`config.mk`:
```
export PLATFORM = asap7
export DESIGN_NAME = pipeline_mem_arbiter_flat
export DESIGN_NICKNAME = d
export VERILOG_FILES = /design/src/rtl/pipeline_mem_arbiter_if.sv /design/src/rtl/pipeline_mem_arbiter.sv /design/src/flat_wrapper.sv
export SDC_FILE = /design/constraint.sdc
export NUM_CORES = 1
export LEC_CHECK = 0
export ABC_AREA = 0
export BUFFER_PORTS_ARGS = -buffer_cell BUFx3_ASAP7_75t_R
export CORE_MARGIN = 2
export CORE_UTILIZATION = 55
export CORNER = TC
export DETAILED_ROUTE_END_ITERATION = 16
export HOLD_SLACK_MARGIN = 5.0
export PLACE_DENSITY = 0.95
export SLEW_MARGIN = 20
export SYNTH_ARGS = -nofsm -noshare
export SYNTH_HDL_FRONTEND = slang
export SYNTH_SLANG_ARGS = --single-unit
```
`constraint.sdc`:
```
# times in ps, capacitances in fF
create_clock -name clk -period 670 [get_ports clk]
set_input_delay 0 -clock clk [delete_from_list [all_inputs] [get_ports clk]]
set_output_delay 0 -clock clk [all_outputs]
set_load 0.5 [all_outputs]
```
`src/rtl/pipeline_mem_arbiter_if.sv`:
```
// pipeline_mem_arbiter_if
// Groups the fetch requester, data requester and memory port signals of the
// unified-memory arbiter.
//   slave  : the arbiter (takes requests and memRdata, drives grants/memory).
//   master : the surroundings (fetch stage, MEM stage and the memory).
// Signals:
//   ifReq/ifAddr            fetch request and address
//   ifGnt/ifValid/ifRdata   fetch issue pulse, data-valid pulse, instruction
//   ifStall                 ifReq & ~ifValid
//   dmReq/dmWr/dmSize       data request, store flag, access size
//   dmAddr/dmWdata          data address and store data
//   dmGnt/dmValid/dmRdata   data issue pulse, done pulse, load data
//   dmStall                 dmReq & ~dmValid
//   memReq/memWr/memSize    memory issue strobe, write enable, size
//   memAddr/memWdata        memory address and write data
//   memRdata                memory read data (fixed latency after memReq)
interface pipeline_mem_arbiter_if;
  logic        ifReq;
  logic [31:0] ifAddr;
  logic        ifGnt;
  logic        ifValid;
  logic [31:0] ifRdata;
  logic        ifStall;

  logic        dmReq;
  logic        dmWr;
  logic [1:0]  dmSize;
  logic [31:0] dmAddr;
  logic [31:0] dmWdata;
  logic        dmGnt;
  logic        dmValid;
  logic [31:0] dmRdata;
  logic        dmStall;

  logic        memReq;
  logic        memWr;
  logic [1:0]  memSize;
  logic [31:0] memAddr;
  logic [31:0] memWdata;
  logic [31:0] memRdata;

  modport slave (
    input  ifReq, ifAddr,
    output ifGnt, ifValid, ifRdata, ifStall,
    input  dmReq, dmWr, dmSize, dmAddr, dmWdata,
    output dmGnt, dmValid, dmRdata, dmStall,
    output memReq, memWr, memSize, memAddr, memWdata,
    input  memRdata
  );

  modport master (
    output ifReq, ifAddr,
    input  ifGnt, ifValid, ifRdata, ifStall,
    output dmReq, dmWr, dmSize, dmAddr, dmWdata,
    input  dmGnt, dmValid, dmRdata, dmStall,
    input  memReq, memWr, memSize, memAddr, memWdata,
    output memRdata
  );
endinterface

```
`src/rtl/pipeline_mem_arbiter.sv`:
```
// pipeline_mem_arbiter
// Shares one fixed-latency memory port between instruction fetch and the
// load/store stage, one access outstanding at a time. Data wins ties unless
// fetch has already lost STARVE_MAX grants in a row.
// Ports:
//   clk     system clock, rising edge
//   resetN  asynchronous active-low reset
//   bus     pipeline_mem_arbiter_if.slave (requesters + memory port)
// Parameters:
//   MEM_LATENCY  cycles from memReq to valid memRdata (>= 1)
//   STARVE_MAX   consecutive data grants tolerated while fetch waits
module pipeline_mem_arbiter #(
  parameter int MEM_LATENCY = 2,
  parameter int STARVE_MAX  = 4
) (
  input  logic                   clk,
  input  logic                   resetN,
  pipeline_mem_arbiter_if.slave  bus
);

  localparam int CW = $clog2(MEM_LATENCY + 1);
  localparam int SW = $clog2(STARVE_MAX + 1);

  typedef enum logic [1:0] {IDLE, BUSY_IF, BUSY_DM} state_e;

  state_e          state_q, state_d;
  logic [CW-1:0]   lat_q, lat_d;
  logic [SW-1:0]   starve_q, starve_d;
  logic            mem_req_q, mem_req_d;
  logic            mem_wr_q, mem_wr_d;
  logic [1:0]      mem_size_q, mem_size_d;
  logic [31:0]     mem_addr_q, mem_addr_d;
  logic [31:0]     mem_wdata_q, mem_wdata_d;
  logic            if_gnt_q, if_gnt_d;
  logic            dm_gnt_q, dm_gnt_d;
  logic            if_valid_q, if_valid_d;
  logic            dm_valid_q, dm_valid_d;
  logic [31:0]     if_rdata_q, if_rdata_d;
  logic [31:0]     dm_rdata_q, dm_rdata_d;

  logic            fetch_forced;

  // Fetch overrides data only once it has been passed over STARVE_MAX times.
  assign fetch_forced = bus.ifReq && (starve_q == SW'(STARVE_MAX));

  always_comb begin
    // NOTE: every signal gets a default before the case so that no path
    // leaves a variable unassigned, which would infer a latch.
    state_d     = state_q;
    lat_d       = lat_q;
    starve_d    = starve_q;
    mem_req_d   = 1'b0;
    mem_wr_d    = mem_wr_q;
    mem_size_d  = mem_size_q;
    mem_addr_d  = mem_addr_q;
    mem_wdata_d = mem_wdata_q;
    if_gnt_d    = 1'b0;
    dm_gnt_d    = 1'b0;
    if_valid_d  = 1'b0;
    dm_valid_d  = 1'b0;
    if_rdata_d  = if_rdata_q;
    dm_rdata_d  = dm_rdata_q;

    unique case (state_q)
      IDLE: begin
        if (bus.dmReq && !fetch_forced) begin
          state_d     = BUSY_DM;
          lat_d       = CW'(MEM_LATENCY);
          mem_req_d   = 1'b1;
          mem_wr_d    = bus.dmWr;
          mem_size_d  = bus.dmSize;
          mem_addr_d  = bus.dmAddr;
          mem_wdata_d = bus.dmWdata;
          dm_gnt_d    = 1'b1;
          // Only count grants that actually made fetch wait; starve_q is
          // below STARVE_MAX here whenever ifReq is high, so no overflow.
          starve_d    = bus.ifReq ? starve_q + 1'b1 : '0;
        end else if (bus.ifReq) begin
          state_d     = BUSY_IF;
          lat_d       = CW'(MEM_LATENCY);
          mem_req_d   = 1'b1;
          mem_wr_d    = 1'b0;
          mem_size_d  = 2'b10;
          mem_addr_d  = bus.ifAddr;
          mem_wdata_d = '0;
          if_gnt_d    = 1'b1;
          starve_d    = '0;
        end
      end
      BUSY_IF, BUSY_DM: begin
        // memRdata is valid in the cycle where the counter has run out,
        // MEM_LATENCY cycles after the memReq cycle.
        if (lat_q == '0) begin
          state_d = IDLE;
          if (state_q == BUSY_IF) begin
            if_valid_d = 1'b1;
            if_rdata_d = bus.memRdata;
          end else begin
            dm_valid_d = 1'b1;
            dm_rdata_d = mem_wr_q ? '0 : bus.memRdata;
          end
        end else begin
          lat_d = lat_q - 1'b1;
        end
      end
      default: state_d = IDLE;
    endcase
  end

  // NOTE: all state, including the data/address holding registers, is
  // reset so that every output reads 0 straight out of reset.
  always_ff @(posedge clk or negedge resetN) begin
    if (!resetN) begin
      state_q     <= IDLE;
      lat_q       <= '0;
      starve_q    <= '0;
      mem_req_q   <= 1'b0;
      mem_wr_q    <= 1'b0;
      mem_size_q  <= '0;
      mem_addr_q  <= '0;
      mem_wdata_q <= '0;
      if_gnt_q    <= 1'b0;
      dm_gnt_q    <= 1'b0;
      if_valid_q  <= 1'b0;
      dm_valid_q  <= 1'b0;
      if_rdata_q  <= '0;
      dm_rdata_q  <= '0;
    end else begin
      // NOTE: non-blocking assignments so every register samples the
      // pre-edge value of the others, independent of statement order.
      state_q     <= state_d;
      lat_q       <= lat_d;
      starve_q    <= starve_d;
      mem_req_q   <= mem_req_d;
      mem_wr_q    <= mem_wr_d;
      mem_size_q  <= mem_size_d;
      mem_addr_q  <= mem_addr_d;
      mem_wdata_q <= mem_wdata_d;
      if_gnt_q    <= if_gnt_d;
      dm_gnt_q    <= dm_gnt_d;
      if_valid_q  <= if_valid_d;
      dm_valid_q  <= dm_valid_d;
      if_rdata_q  <= if_rdata_d;
      dm_rdata_q  <= dm_rdata_d;
    end
  end

  assign bus.ifGnt    = if_gnt_q;
  assign bus.ifValid  = if_valid_q;
  assign bus.ifRdata  = if_rdata_q;
  assign bus.ifStall  = bus.ifReq & ~if_valid_q;
  assign bus.dmGnt    = dm_gnt_q;
  assign bus.dmValid  = dm_valid_q;
  assign bus.dmRdata  = dm_rdata_q;
  assign bus.dmStall  = bus.dmReq & ~dm_valid_q;
  assign bus.memReq   = mem_req_q;
  assign bus.memWr    = mem_wr_q;
  assign bus.memSize  = mem_size_q;
  assign bus.memAddr  = mem_addr_q;
  assign bus.memWdata = mem_wdata_q;

endmodule

```
`src/flat_wrapper.sv`:
```
// flat-port wrapper written by rule: the top's interface ports become plain ports
module pipeline_mem_arbiter_flat 
#(
  parameter int MEM_LATENCY = 2,
  parameter int STARVE_MAX  = 4
)
  (clk, resetN, bus_ifReq, bus_ifAddr, bus_ifGnt, bus_ifValid, bus_ifRdata, bus_ifStall, bus_dmReq, bus_dmWr, bus_dmSize, bus_dmAddr, bus_dmWdata, bus_dmGnt, bus_dmValid, bus_dmRdata, bus_dmStall, bus_memReq, bus_memWr, bus_memSize, bus_memAddr, bus_memWdata, bus_memRdata);
  pipeline_mem_arbiter_if bus_i ();
  input  logic clk;
  input  logic resetN;
  input wire logic [$bits(bus_i.ifReq)-1:0] bus_ifReq;
  input wire logic [$bits(bus_i.ifAddr)-1:0] bus_ifAddr;
  output wire logic [$bits(bus_i.ifGnt)-1:0] bus_ifGnt;
  output wire logic [$bits(bus_i.ifValid)-1:0] bus_ifValid;
  output wire logic [$bits(bus_i.ifRdata)-1:0] bus_ifRdata;
  output wire logic [$bits(bus_i.ifStall)-1:0] bus_ifStall;
  input wire logic [$bits(bus_i.dmReq)-1:0] bus_dmReq;
  input wire logic [$bits(bus_i.dmWr)-1:0] bus_dmWr;
  input wire logic [$bits(bus_i.dmSize)-1:0] bus_dmSize;
  input wire logic [$bits(bus_i.dmAddr)-1:0] bus_dmAddr;
  input wire logic [$bits(bus_i.dmWdata)-1:0] bus_dmWdata;
  output wire logic [$bits(bus_i.dmGnt)-1:0] bus_dmGnt;
  output wire logic [$bits(bus_i.dmValid)-1:0] bus_dmValid;
  output wire logic [$bits(bus_i.dmRdata)-1:0] bus_dmRdata;
  output wire logic [$bits(bus_i.dmStall)-1:0] bus_dmStall;
  output wire logic [$bits(bus_i.memReq)-1:0] bus_memReq;
  output wire logic [$bits(bus_i.memWr)-1:0] bus_memWr;
  output wire logic [$bits(bus_i.memSize)-1:0] bus_memSize;
  output wire logic [$bits(bus_i.memAddr)-1:0] bus_memAddr;
  output wire logic [$bits(bus_i.memWdata)-1:0] bus_memWdata;
  input wire logic [$bits(bus_i.memRdata)-1:0] bus_memRdata;
  assign bus_i.ifReq = bus_ifReq;
  assign bus_i.ifAddr = bus_ifAddr;
  assign bus_ifGnt = bus_i.ifGnt;
  assign bus_ifValid = bus_i.ifValid;
  assign bus_ifRdata = bus_i.ifRdata;
  assign bus_ifStall = bus_i.ifStall;
  assign bus_i.dmReq = bus_dmReq;
  assign bus_i.dmWr = bus_dmWr;
  assign bus_i.dmSize = bus_dmSize;
  assign bus_i.dmAddr = bus_dmAddr;
  assign bus_i.dmWdata = bus_dmWdata;
  assign bus_dmGnt = bus_i.dmGnt;
  assign bus_dmValid = bus_i.dmValid;
  assign bus_dmRdata = bus_i.dmRdata;
  assign bus_dmStall = bus_i.dmStall;
  assign bus_memReq = bus_i.memReq;
  assign bus_memWr = bus_i.memWr;
  assign bus_memSize = bus_i.memSize;
  assign bus_memAddr = bus_i.memAddr;
  assign bus_memWdata = bus_i.memWdata;
  assign bus_i.memRdata = bus_memRdata;
  pipeline_mem_arbiter #(.MEM_LATENCY(MEM_LATENCY), .STARVE_MAX(STARVE_MAX)) u_core (.clk(clk), .resetN(resetN), .bus(bus_i));
endmodule
```
==> results of run 1 <==
cell families after synthesis:
group	Yosys count	synth area share (%)
compound gates	145	14.8
xor+xnor	1	0.168
buf+inv	192	10.9
flops	143	56.9
other cells	1	0.0459
simple gates	185	17.1
through the flow:
stage                     instances  setup slack (ps)
after global placement         1133               265
after CTS                      1400               257
after floorplan                 809               418
after detailed placement       1133               259
==> impl_metrics.toml, run 1 <==
[floorplanning]
die_h_um = 17.2
row_count = 48
die_w_um = 17.2
start_util_pct = 56.2
ios = 273

[run_status]
stop_stage = "5_1_grt"
firstError = "[ERROR DPL-0033] detailed placement checks failed during check placement."
outcome = "did not finish"

[place]
placed_area_sq_um = 124
dp_hpwl_um = 1950
gp_congestion = 0.587
portBuffers = 272

[synth]
async_reset_ff_share_pct = 100
syn_area_sq_um = 95.2
synth_most_common_cell = "DFFASRHQNx1"
synth-main-ff-cell = "DFFASRHQNx1"
synth_commonest_cells = "DFFASRHQNx1 (143), INVx1 (142), AO21x1 (101)"
yosys-top-cells-area = "DFFASRHQNx1 (57%), AO21x1 (9.3%), INVx1 (6.5%)"
syn_avg_cell_area_sq_um = 0.143
ys.warnings.count = 1
ys_seq_area_share_pct = 56.9
synthDistinctLibCells = 24
ys_ff_latch = 143
synth_top_cell_by_area = "DFFASRHQNx1"
syn_inst = 667
synth.top_cell.area_share_pct = 56.9

[clock_tree]
cts_buffers = 17
root_buffer = "BUFx4"
cts_sinks = 143
postCtsSetupBuffers = 0
cts_repair_resize_count = 0
htreeDepth = 4
clockBufferDepth = 2
hold_buffers = 235

[global_route]
grt_max_degree = 102
==> run 2: changes to the inputs <==
--- a/config.mk
+++ b/config.mk
@@ -8,11 +8,10 @@
 export ABC_AREA = 0
 export BUFFER_PORTS_ARGS = -buffer_cell BUFx3_ASAP7_75t_R
 export CORE_MARGIN = 2
-export CORE_UTILIZATION = 55
+export CORE_UTILIZATION = 40
 export CORNER = TC
 export DETAILED_ROUTE_END_ITERATION = 16
-export HOLD_SLACK_MARGIN = 5.0
-export PLACE_DENSITY = 0.95
+export PLACE_DENSITY_LB_ADDON = 0.15
 export SLEW_MARGIN = 20
 export SYNTH_ARGS = -nofsm -noshare
 export SYNTH_HDL_FRONTEND = slang
==> run 2 against run 1 <==
  * The run now ends clean
  * Area after synthesis unchanged
  * Synthesized cell count unchanged
==> impl_metrics.toml, run 2 <==
[place]
placed_cells_incl_taps = 1149
placed_area_sq_um = 125
gp_congestion = 0.559
dp_hpwl_um = 1940
portBuffers = 272

[sta]
slew_viol_final = 0
finalClockSkew_ps = 4.85
worstMarginPinSlew_ps = 241
rsz0062_at_grt = "no"
max_freq_mhz = 2460
finalCritPeriodShare_pct = 60.6
finalCriticalPeriod_ps = 406
fin_setup_tns_ps = 0
hold_viol = 0
setup_viol = 0
slew-limit-headroom_pct = 24.7

[route]
drt-vias-per-instance = 5.95
ant_nets = 0
drt_iter0_drc = 230
wl_m3_um = 1600
m2_length_um = 1070
vias = 10084
wire_per_inst_um = 1.93
finalWirelength_um = 3270
drt-pass1-iter-count = 4
m4_length_um = 377
drc_errors = 0

[run]
drv_cap = 0

[finish]
instances_no_fill = 1695
mostFrequentLayoutCell = "BUFx2"
final_cell_mix = "BUFx2 (504), BUFx3 (273), DFFASRHQNx1 (143), TIEHIx1 (143), INVx1 (142)"
area_delta_synth_final_pct = 78.3
utilization_pct = 73.2
fin_area_sq_um = 170
drive_gt1_share_pct = 55.2
n_antenna_cell = 0
nets = 1705

[power]
peakVddDrop_mv = 2.98
p_per_area_nw_per_um2 = 8430
p_leak_nw = 138

[setup_path]
crit_required_ps = 747
critPathKind = "reg2reg"
arrival_ps = 483
cp_cell_sequence = "INVx1 > OR3x1 > BUFx3 > BUFx16f > BUFx16f > OR3x1 > BUFx2 > OA211x2 > BUFx2"
r2r_end = "u_core.bus.memAddr[4]"
rr_worst_depth = 9
start_kind = "register"
reg2reg_slack_ps = 264
critPathCaptureType = "register"
timing.rr.start = "u_core.state_q[1]"
cp_slowest_cell = "DFFASRHQNx1"
slowest_delay_ps = 90
worst-path-max-fanout = 44

[synth]
syn_inst = 667
syn_avg_cell_area_sq_um = 0.143
synth-main-ff-cell = "DFFASRHQNx1"
ys.warnings.count = 1
synth_compound_area_share_pct = 14.8
ys_ff_latch = 143
synthDistinctLibCells = 24
synth_commonest_cells = "DFFASRHQNx1 (143), INVx1 (142), AO21x1 (101)"
synth_top_cell_by_area = "DFFASRHQNx1"
ys_seq_area_share_pct = 56.9
synth_comb_area_leader = "simple AND/OR/NAND/NOR gates"
syn_area_sq_um = 95.2
synth_xor_area_share_pct = 0.168
synthSimpleGateAreaFrac_pct = 17.1
synth_most_common_cell = "DFFASRHQNx1"
yosys-top-cells-area = "DFFASRHQNx1 (57%), AO21x1 (9.3%), INVx1 (6.5%)"
synth.top_cell.area_share_pct = 56.9
async_reset_ff_share_pct = 100
yosys.area_share.adder_pct = 0

[floorplanning]
start_util_pct = 41.1
row_count = 56
die_h_um = 19.4
fp.dieArea_sq_um = 377
coreArea_sq_um = 232
die_w_um = 19.4
ios = 273

[hold_path]
hold_path.startpoint = "bus_memRdata[1]"
min_path_cells = 6
worstHoldEndpoint = "u_core.bus.dmRdata[1]"
worst_hold_path_type = "in2reg"

[global_route]
grt_pass1_wl_um = 4400
grt_pass1_vias = 8036
grt_max_degree = 102
grt_remaining_overflow = 0
track_usage_pct = 8.97

[clock_tree]
cts.reportedPaths.clkPinSlew_ps = 15
cts_tree = "done"
clk_latency_ps = 83
postCtsSetupBuffers = 0
clockBufferDepth = 2
cts_buffers = 17
cts_sinks = 143
root_buffer = "BUFx4"
htreeDepth = 4

[run_status]
outcome = "completed"
[run 2: cell counts after synthesis]
No cell type changed its count.
[run 2: worst max-delay path by stage]
stage                      startpoint                     end  slack [ps]  cells after the start
finish              u_core.state_q[1]   u_core.bus.memAddr[4]         264                      9
global route        u_core.state_q[1]   u_core.bus.memAddr[4]         257                      9
CTS                 u_core.state_q[0]  u_core.bus.dmRdata[15]         244                      5
detailed placement  u_core.state_q[0]  u_core.bus.dmRdata[15]         243                      5
global placement    u_core.state_q[0]  u_core.bus.dmRdata[17]         246                      5
floorplan           u_core.state_q[1]  u_core.bus.memAddr[18]         418                      7
[run 2: timing repair]
item,in CTS,in global routing
hold buffers,237,266
hold endpoints to repair,214,177
resized for setup,0,0
[run 2: kinds of logic (layout without fill, tap and decap cells)]
| group | count (synthesis) | in the layout |
|---|---|---|
| buf+inv | 192 | 966 |
| simple gates | 185 | 185 |
| compound gates | 145 | 145 |
| flops | 143 | 143 |
| other cells | 1 | 143 |
| xor+xnor | 1 | 1 |
[run 2: report_power, final]
| group | internal [mW] | switching (mW) | total, mW |
|---|---|---|---|
| logic | 0.436 | 0.299 | 0.735 |
| clock network | 0.127 | 0.113 | 0.240 |
| registers | 0.401 | 0.0541 | 0.455 |
[run 2: critical path, delay by kind of cell (launching register included)]
family          cells  cell delay [ps]
buf+inv             6              175
flops               1               90
simple gates        2               73
compound gates      1               36
[run 2: area by class of cell]
cell class,count,area [sq um]
timing repair buffer,789,63.6
fill,1136,62.1
sequential,143,54.2
multi-input combinational,331,30.6
inverter,145,6.39
tie,143,6.25
clock buffer,20,3.79
tap,112,3.27
clock inverter,12,1.68
[run 2: metal layers]
layer | part of all wire (%) | track usage (%)
M4 | 12 | 4.73
M5 | 6.7 | 5.06
M2 | 33 | 18.4
M3 | 49 | 16.4
M6 | 0 | 0
M7 | 0 | 0
[run 2: per-stage QoR]
step                setup WS, ps  hold WS [ps]  power, mW
floorplan                    418         -21.2      0.799
global placement             246          24.5       1.01
detailed placement           243          24.8       1.01
CTS                          244         -52.5       1.33
global route                 257          1.82       1.48
finish                       264          4.75       1.43
Note: power is estimated with default switching activity, not from simulation.
==> run 3: changes to the inputs <==
==> constraint.sdc (replaced) <==
# times in ps, capacitances in fF
create_clock -name clk -period 390 [get_ports clk]
set_input_delay 0 -clock clk [delete_from_list [all_inputs] [get_ports clk]]
set_output_delay 0 -clock clk [all_outputs]
set_load 0.5 [all_outputs]
==> run 3 against run 2 <==
  * Worst setup slack got worse by 260 ps
  * Final cell count fell by 0.35%
  * Count of clock-buffer cells in the layout fell by 1
  * Critical endpoint is now u_core.bus.memAddr[31]
==> impl_metrics.toml, run 3 (same netlist as run 2, synthesis figures left out) <==
[run_status]
outcome = "completed"

[clock_tree]
clockBufferDepth = 2
clk_latency_ps = 84
cts_buffers = 17
cts.reportedPaths.clkPinSlew_ps = 16
cts_sinks = 143
postCtsSetupBuffers = 0
cts_repair_resize_count = 0
cts_tree = "done"
htreeDepth = 4
root_buffer = "BUFx4"
hold_buffers = 239

[route]
drt_iter0_drc = 247
drc_errors = 0
drt-vias-per-instance = 5.98
wire_per_inst_um = 1.95
ant_nets = 0
finalWirelength_um = 3300
vias = 10099
drt-pass1-iter-count = 4

[global_route]
grtUsagem3_pct = 17.7
grt_pass1_wl_um = 4440
grt_pass1_vias = 8094
use_m2_pct = 18.0
grt_max_degree = 102
grt.busiest_layer = "M2"
grt_remaining_overflow = 0
gr-usage-m4_pct = 4.89
track_usage_pct = 9.14

[sta]
hold_viol = 0
hold_slack_ps = 3.14
finalClockSkew_ps = 5.44
worstMarginPinSlew_ps = 224
rsz0062_at_grt = "no"
slew_viol_final = 0
fin_setup_tns_ps = 0
finalCriticalPeriod_ps = 386
setup_viol = 0
max_freq_mhz = 2590
finalCritPeriodShare_pct = 99.1
slew-limit-headroom_pct = 30.1

[floorplanning]
die_h_um = 19.4
die_w_um = 19.4
coreArea_sq_um = 232
ios = 273
fp.dieArea_sq_um = 377
start_util_pct = 41.1
row_count = 56

[place]
gp_congestion = 0.544
portBuffers = 272
dp_hpwl_um = 1970

[finish]
final_cell_mix = "BUFx2 (500), BUFx3 (279), DFFASRHQNx1 (143), TIEHIx1 (143), INVx1 (142)"
nets = 1699
regArea_sq_um = 54.2
drive_gt1_share_pct = 55.0
n_antenna_cell = 0
area_delta_synth_final_pct = 76.1
multi_input_area_sq_um = 30.6
fillCellCount = 1150
mostFrequentLayoutCell = "BUFx2"

[hold_path]
worst_hold_path_type = "in2reg"

[setup_path]
slowest_delay_ps = 90
cp_slowest_cell = "DFFASRHQNx1"
critPathCaptureType = "register"
cp_cell_sequence = "INVx1 > OR3x1 > BUFx6f > OR3x1 > BUFx2 > OA211x2 > BUFx2"
start_kind = "register"
crit_required_ps = 467
worst-path-max-fanout = 101
arrival_ps = 463
critPathKind = "reg2reg"

[power]
p_per_area_nw_per_um2 = 14200
p_leak_nw = 135
peakVddDrop_mv = 4.89

[run]
drv_cap = 0
run 3: final timing paths:
kind / start / endpoint / slack (ps) / cells after the start
min in group asynchronous: resetN / u_core.bus.memAddr[10] / 10 / 6
hold / removal: bus_memRdata[1] / u_core.bus.dmRdata[1] / 3 / 6
setup / recovery: u_core.state_q[1] / u_core.bus.memAddr[31] / 4 / 7
max in group asynchronous: resetN / u_core.bus.dmGnt / 311 / 6
hold reg to reg: u_core.bus.dmRdata[17] / u_core.bus.dmRdata[17] / 69 / 2
setup reg to reg: u_core.state_q[1] / u_core.bus.memAddr[31] / 4 / 7
run 3: critical path, delay by kind of cell, from the launching register on:
kind	cells	cell delay [ps]
flops	1	90
compound gates	1	36
simple gates	2	96
buf+inv	4	96
run 3: per-stage QoR:
step	area, sq um	power (mW)	util (%)	instances	worst slack, ps
CTS	149	2.29	64.1	1428	52.0
detailed placement	126	1.75	54.2	1157	85.1
global route	168	2.47	72.3	1689	9.34
global placement	126	1.74	54.2	1157	80.4
floorplan	101	1.37	-	809	138
finish	168	2.38	72.3	1689	3.64
run 3: layout make-up:
cell class | count | area share, %
flip-flops and latches | 143 | 32.3
tie cells | 143 | 3.73
clock buffers | 19 | 2.17
clock inverters | 13 | 1.14
inverters | 145 | 3.81
multi-input cells | 331 | 18.2
well taps | 112 | 1.95
repair buffers | 783 | 36.7
run 3: power by group:
group	internal, mW	leakage, nW	total [mW]	switching [mW]
sequential	0.689	24.0	0.781	0.0924
clock	0.211	6.95	0.406	0.195
combinational	0.691	104	1.19	0.501
run 3: metal layers:
layer,up-vias,wire length (um)
M1,3796,-
M2,5281,1040
M3,819,1640
M4,199,406
M5,2,209
M6,2,0
M7,-,0
==> run 4: changes to the inputs <==
--- a/config.mk
+++ b/config.mk
@@ -11,7 +11,7 @@
 export CORE_UTILIZATION = 40
 export CORNER = TC
 export DETAILED_ROUTE_END_ITERATION = 16
-export PLACE_DENSITY_LB_ADDON = 0.15
+export PLACE_DENSITY = 0.7
 export SLEW_MARGIN = 20
 export SYNTH_ARGS = -nofsm -noshare
 export SYNTH_HDL_FRONTEND = slang
==> constraint.sdc (replaced) <==
# times in ps, capacitances in fF
create_clock -name clk -period 345 [get_ports clk]
set_input_delay 0 -clock clk [delete_from_list [all_inputs] [get_ports clk]]
set_output_delay 0 -clock clk [all_outputs]
set_load 0.5 [all_outputs]
==> run 4 against run 3 <==
  * Cell area is 0.47% higher
  * Register-to-register slack better by 9 ps
  * Utilization is 0.34 points higher
  * Die area stayed put
  * Clock skew is 0.71 ps lower
  * Non-clock buffer count is 5 higher
  * Critical path depth stayed put
  * Sequential share of layout area is 0.15 points lower
  * Final cell count is 0.30% higher
  * Global-route usage is 0.30 points higher
  * Combinational power is 18% higher
==> impl_metrics.toml, run 4 (same netlist as run 2, synthesis figures left out) <==
[clock_tree]
root_buffer = "BUFx4"
htreeDepth = 4
cts.reportedPaths.clkPinSlew_ps = 16
clk_latency_ps = 83
clockBufferDepth = 2
cts_sinks = 143
cts_buffers = 17
cts_tree = "done"

[hold_path]
worstHoldEndpoint = "u_core.bus.dmRdata[5]"
min_path_cells = 6
worst_hold_path_type = "in2reg"
hold_path.startpoint = "bus_memRdata[5]"

[route]
wire_per_inst_um = 2.04
vias = 10205
drt_iter0_drc = 254
m4_length_um = 393
m2_length_um = 1020
drc_errors = 0
drt-vias-per-instance = 6.02
finalWirelength_um = 3450
ant_nets = 0
drt-pass1-iter-count = 4
wl_m3_um = 1770

[finish]
utilization_pct = 72.7
mostFrequentLayoutCell = "BUFx2"
area_delta_synth_final_pct = 77.0
nets = 1704
n_antenna_cell = 0
fin_area_sq_um = 169
fillCellCount = 997
drive_gt1_share_pct = 55.2
final_cell_mix = "BUFx2 (499), BUFx3 (285), DFFASRHQNx1 (143), TIEHIx1 (143), INVx1 (142)"

[power]
peakVddDrop_mv = 7.06
p_per_area_nw_per_um2 = 16400
p_leak_nw = 135

[place]
dp_hpwl_um = 2020
placed_area_sq_um = 126
gp_congestion = 0.577
portBuffers = 272

[floorplanning]
die_h_um = 19.4
start_util_pct = 41.1
die_w_um = 19.4
row_count = 56
coreArea_sq_um = 232
fp.dieArea_sq_um = 377
ios = 273

[setup_path]
cp_slowest_cell = "DFFASRHQNx1"
critPathKind = "reg2reg"
crit_required_ps = 421
reg2reg_slack_ps = 12
cp_cell_sequence = "INVx2 > OR3x1 > BUFx6f > OR3x1 > BUFx2 > OA211x2 > BUFx2"
rr_worst_depth = 7
cp_top_family = "buffers and inverters"
critPathCaptureType = "register"
r2r_end = "u_core.bus.memAddr[5]"
start_kind = "register"
timing.rr.start = "u_core.state_q[0]"
arrival_ps = 409
worst-path-max-fanout = 101
slowest_delay_ps = 64
path_buf_inv = 4

[sta]
hold_viol = 0
finalCritPeriodShare_pct = 96.4
max_freq_mhz = 3010
finalClockSkew_ps = 4.73
finalCriticalPeriod_ps = 333
fin_setup_tns_ps = 0
setup_viol = 0
worstMarginPinSlew_ps = 166
rsz0062_at_grt = "no"
slew-limit-headroom_pct = 48.1
slew_viol_final = 0

[run]
drv_cap = 0

[run_status]
outcome = "completed"

[global_route]
grt_pass1_vias = 8292
grt_max_degree = 102
grt_pass1_wl_um = 4590
track_usage_pct = 9.44
grt_remaining_overflow = 0
-- run 4: worst max path at each step --
stage	startpoint	endpoint	slack, ps	depth (start not counted)
2_1_floorplan	u_core.state_q[1]	u_core.bus.memAddr[18]	93	7
3_3_place_gp	u_core.state_q[0]	u_core.bus.memAddr[5]	78	5
3_5_place_dp	u_core.lat_q[0]	u_core.bus.dmRdata[17]	75	5
4_1_cts	u_core.starve_q[0]	u_core.bus.memWdata[21]	46	7
5_1_grt	u_core.state_q[0]	u_core.bus.memAddr[30]	14	7
6_report	u_core.state_q[0]	u_core.bus.memAddr[5]	12	7
-- run 4: cell type report --
type	instances	area [sq um]	share of cell area (%)
repair buffers	788	61.9	36.7
flip-flops and latches	143	54.2	32.2
multi-input cells	331	30.6	18.1
inverters	145	6.39	3.79
tie cells	143	6.25	3.71
clock buffers	18	3.57	2.12
well taps	112	3.27	1.94
clock inverters	14	2.39	1.42
-- run 4: stage by stage --
stage / std cells / hold slack, ps / setup slack, ps / total power [mW]
final: 1694 / 3.55 / 12.3 / 2.76
after detailed placement: 1162 / 24.6 / 74.6 / 1.98
after global routing: 1694 / -0.152 / 13.7 / 2.85
after global placement: 1162 / 24.4 / 78.2 / 1.97
after floorplan: 809 / -21.2 / 92.6 / 1.55
after CTS: 1436 / -55.0 / 45.6 / 2.61
-- run 4: where the power goes --
part / leakage (nW) / switching [mW] / internal (mW) / total (mW)
Clock: 7.27 / 0.232 / 0.242 / 0.474
Combinational: 103 / 0.596 / 0.812 / 1.41
Sequential: 24.0 / 0.0980 / 0.778 / 0.876
Total: 135 / 0.926 / 1.83 / 2.76
-- run 4: worst min-delay path, cell delays in order --
cell,delay (ps)
BUFx2,15
BUFx2,18
BUFx3,16
BUFx2,18
AND3x1,15
AO21x1,17
-- run 4: layer usage --
metal  track usage [%]  share of wire [%]
M2                17.8                 30
M7                   0               0.17
M4                4.38                 11
M5                6.15                7.4
M6                   0              0.029
M3                18.4                 51
-- run 4: what timing repair did --
action / in CTS / in global routing
setup buffers: 0 / 0
hold buffers: 242 / 258
hold endpoints to repair: 202 / 95
setup endpoints to repair: 0 / 0
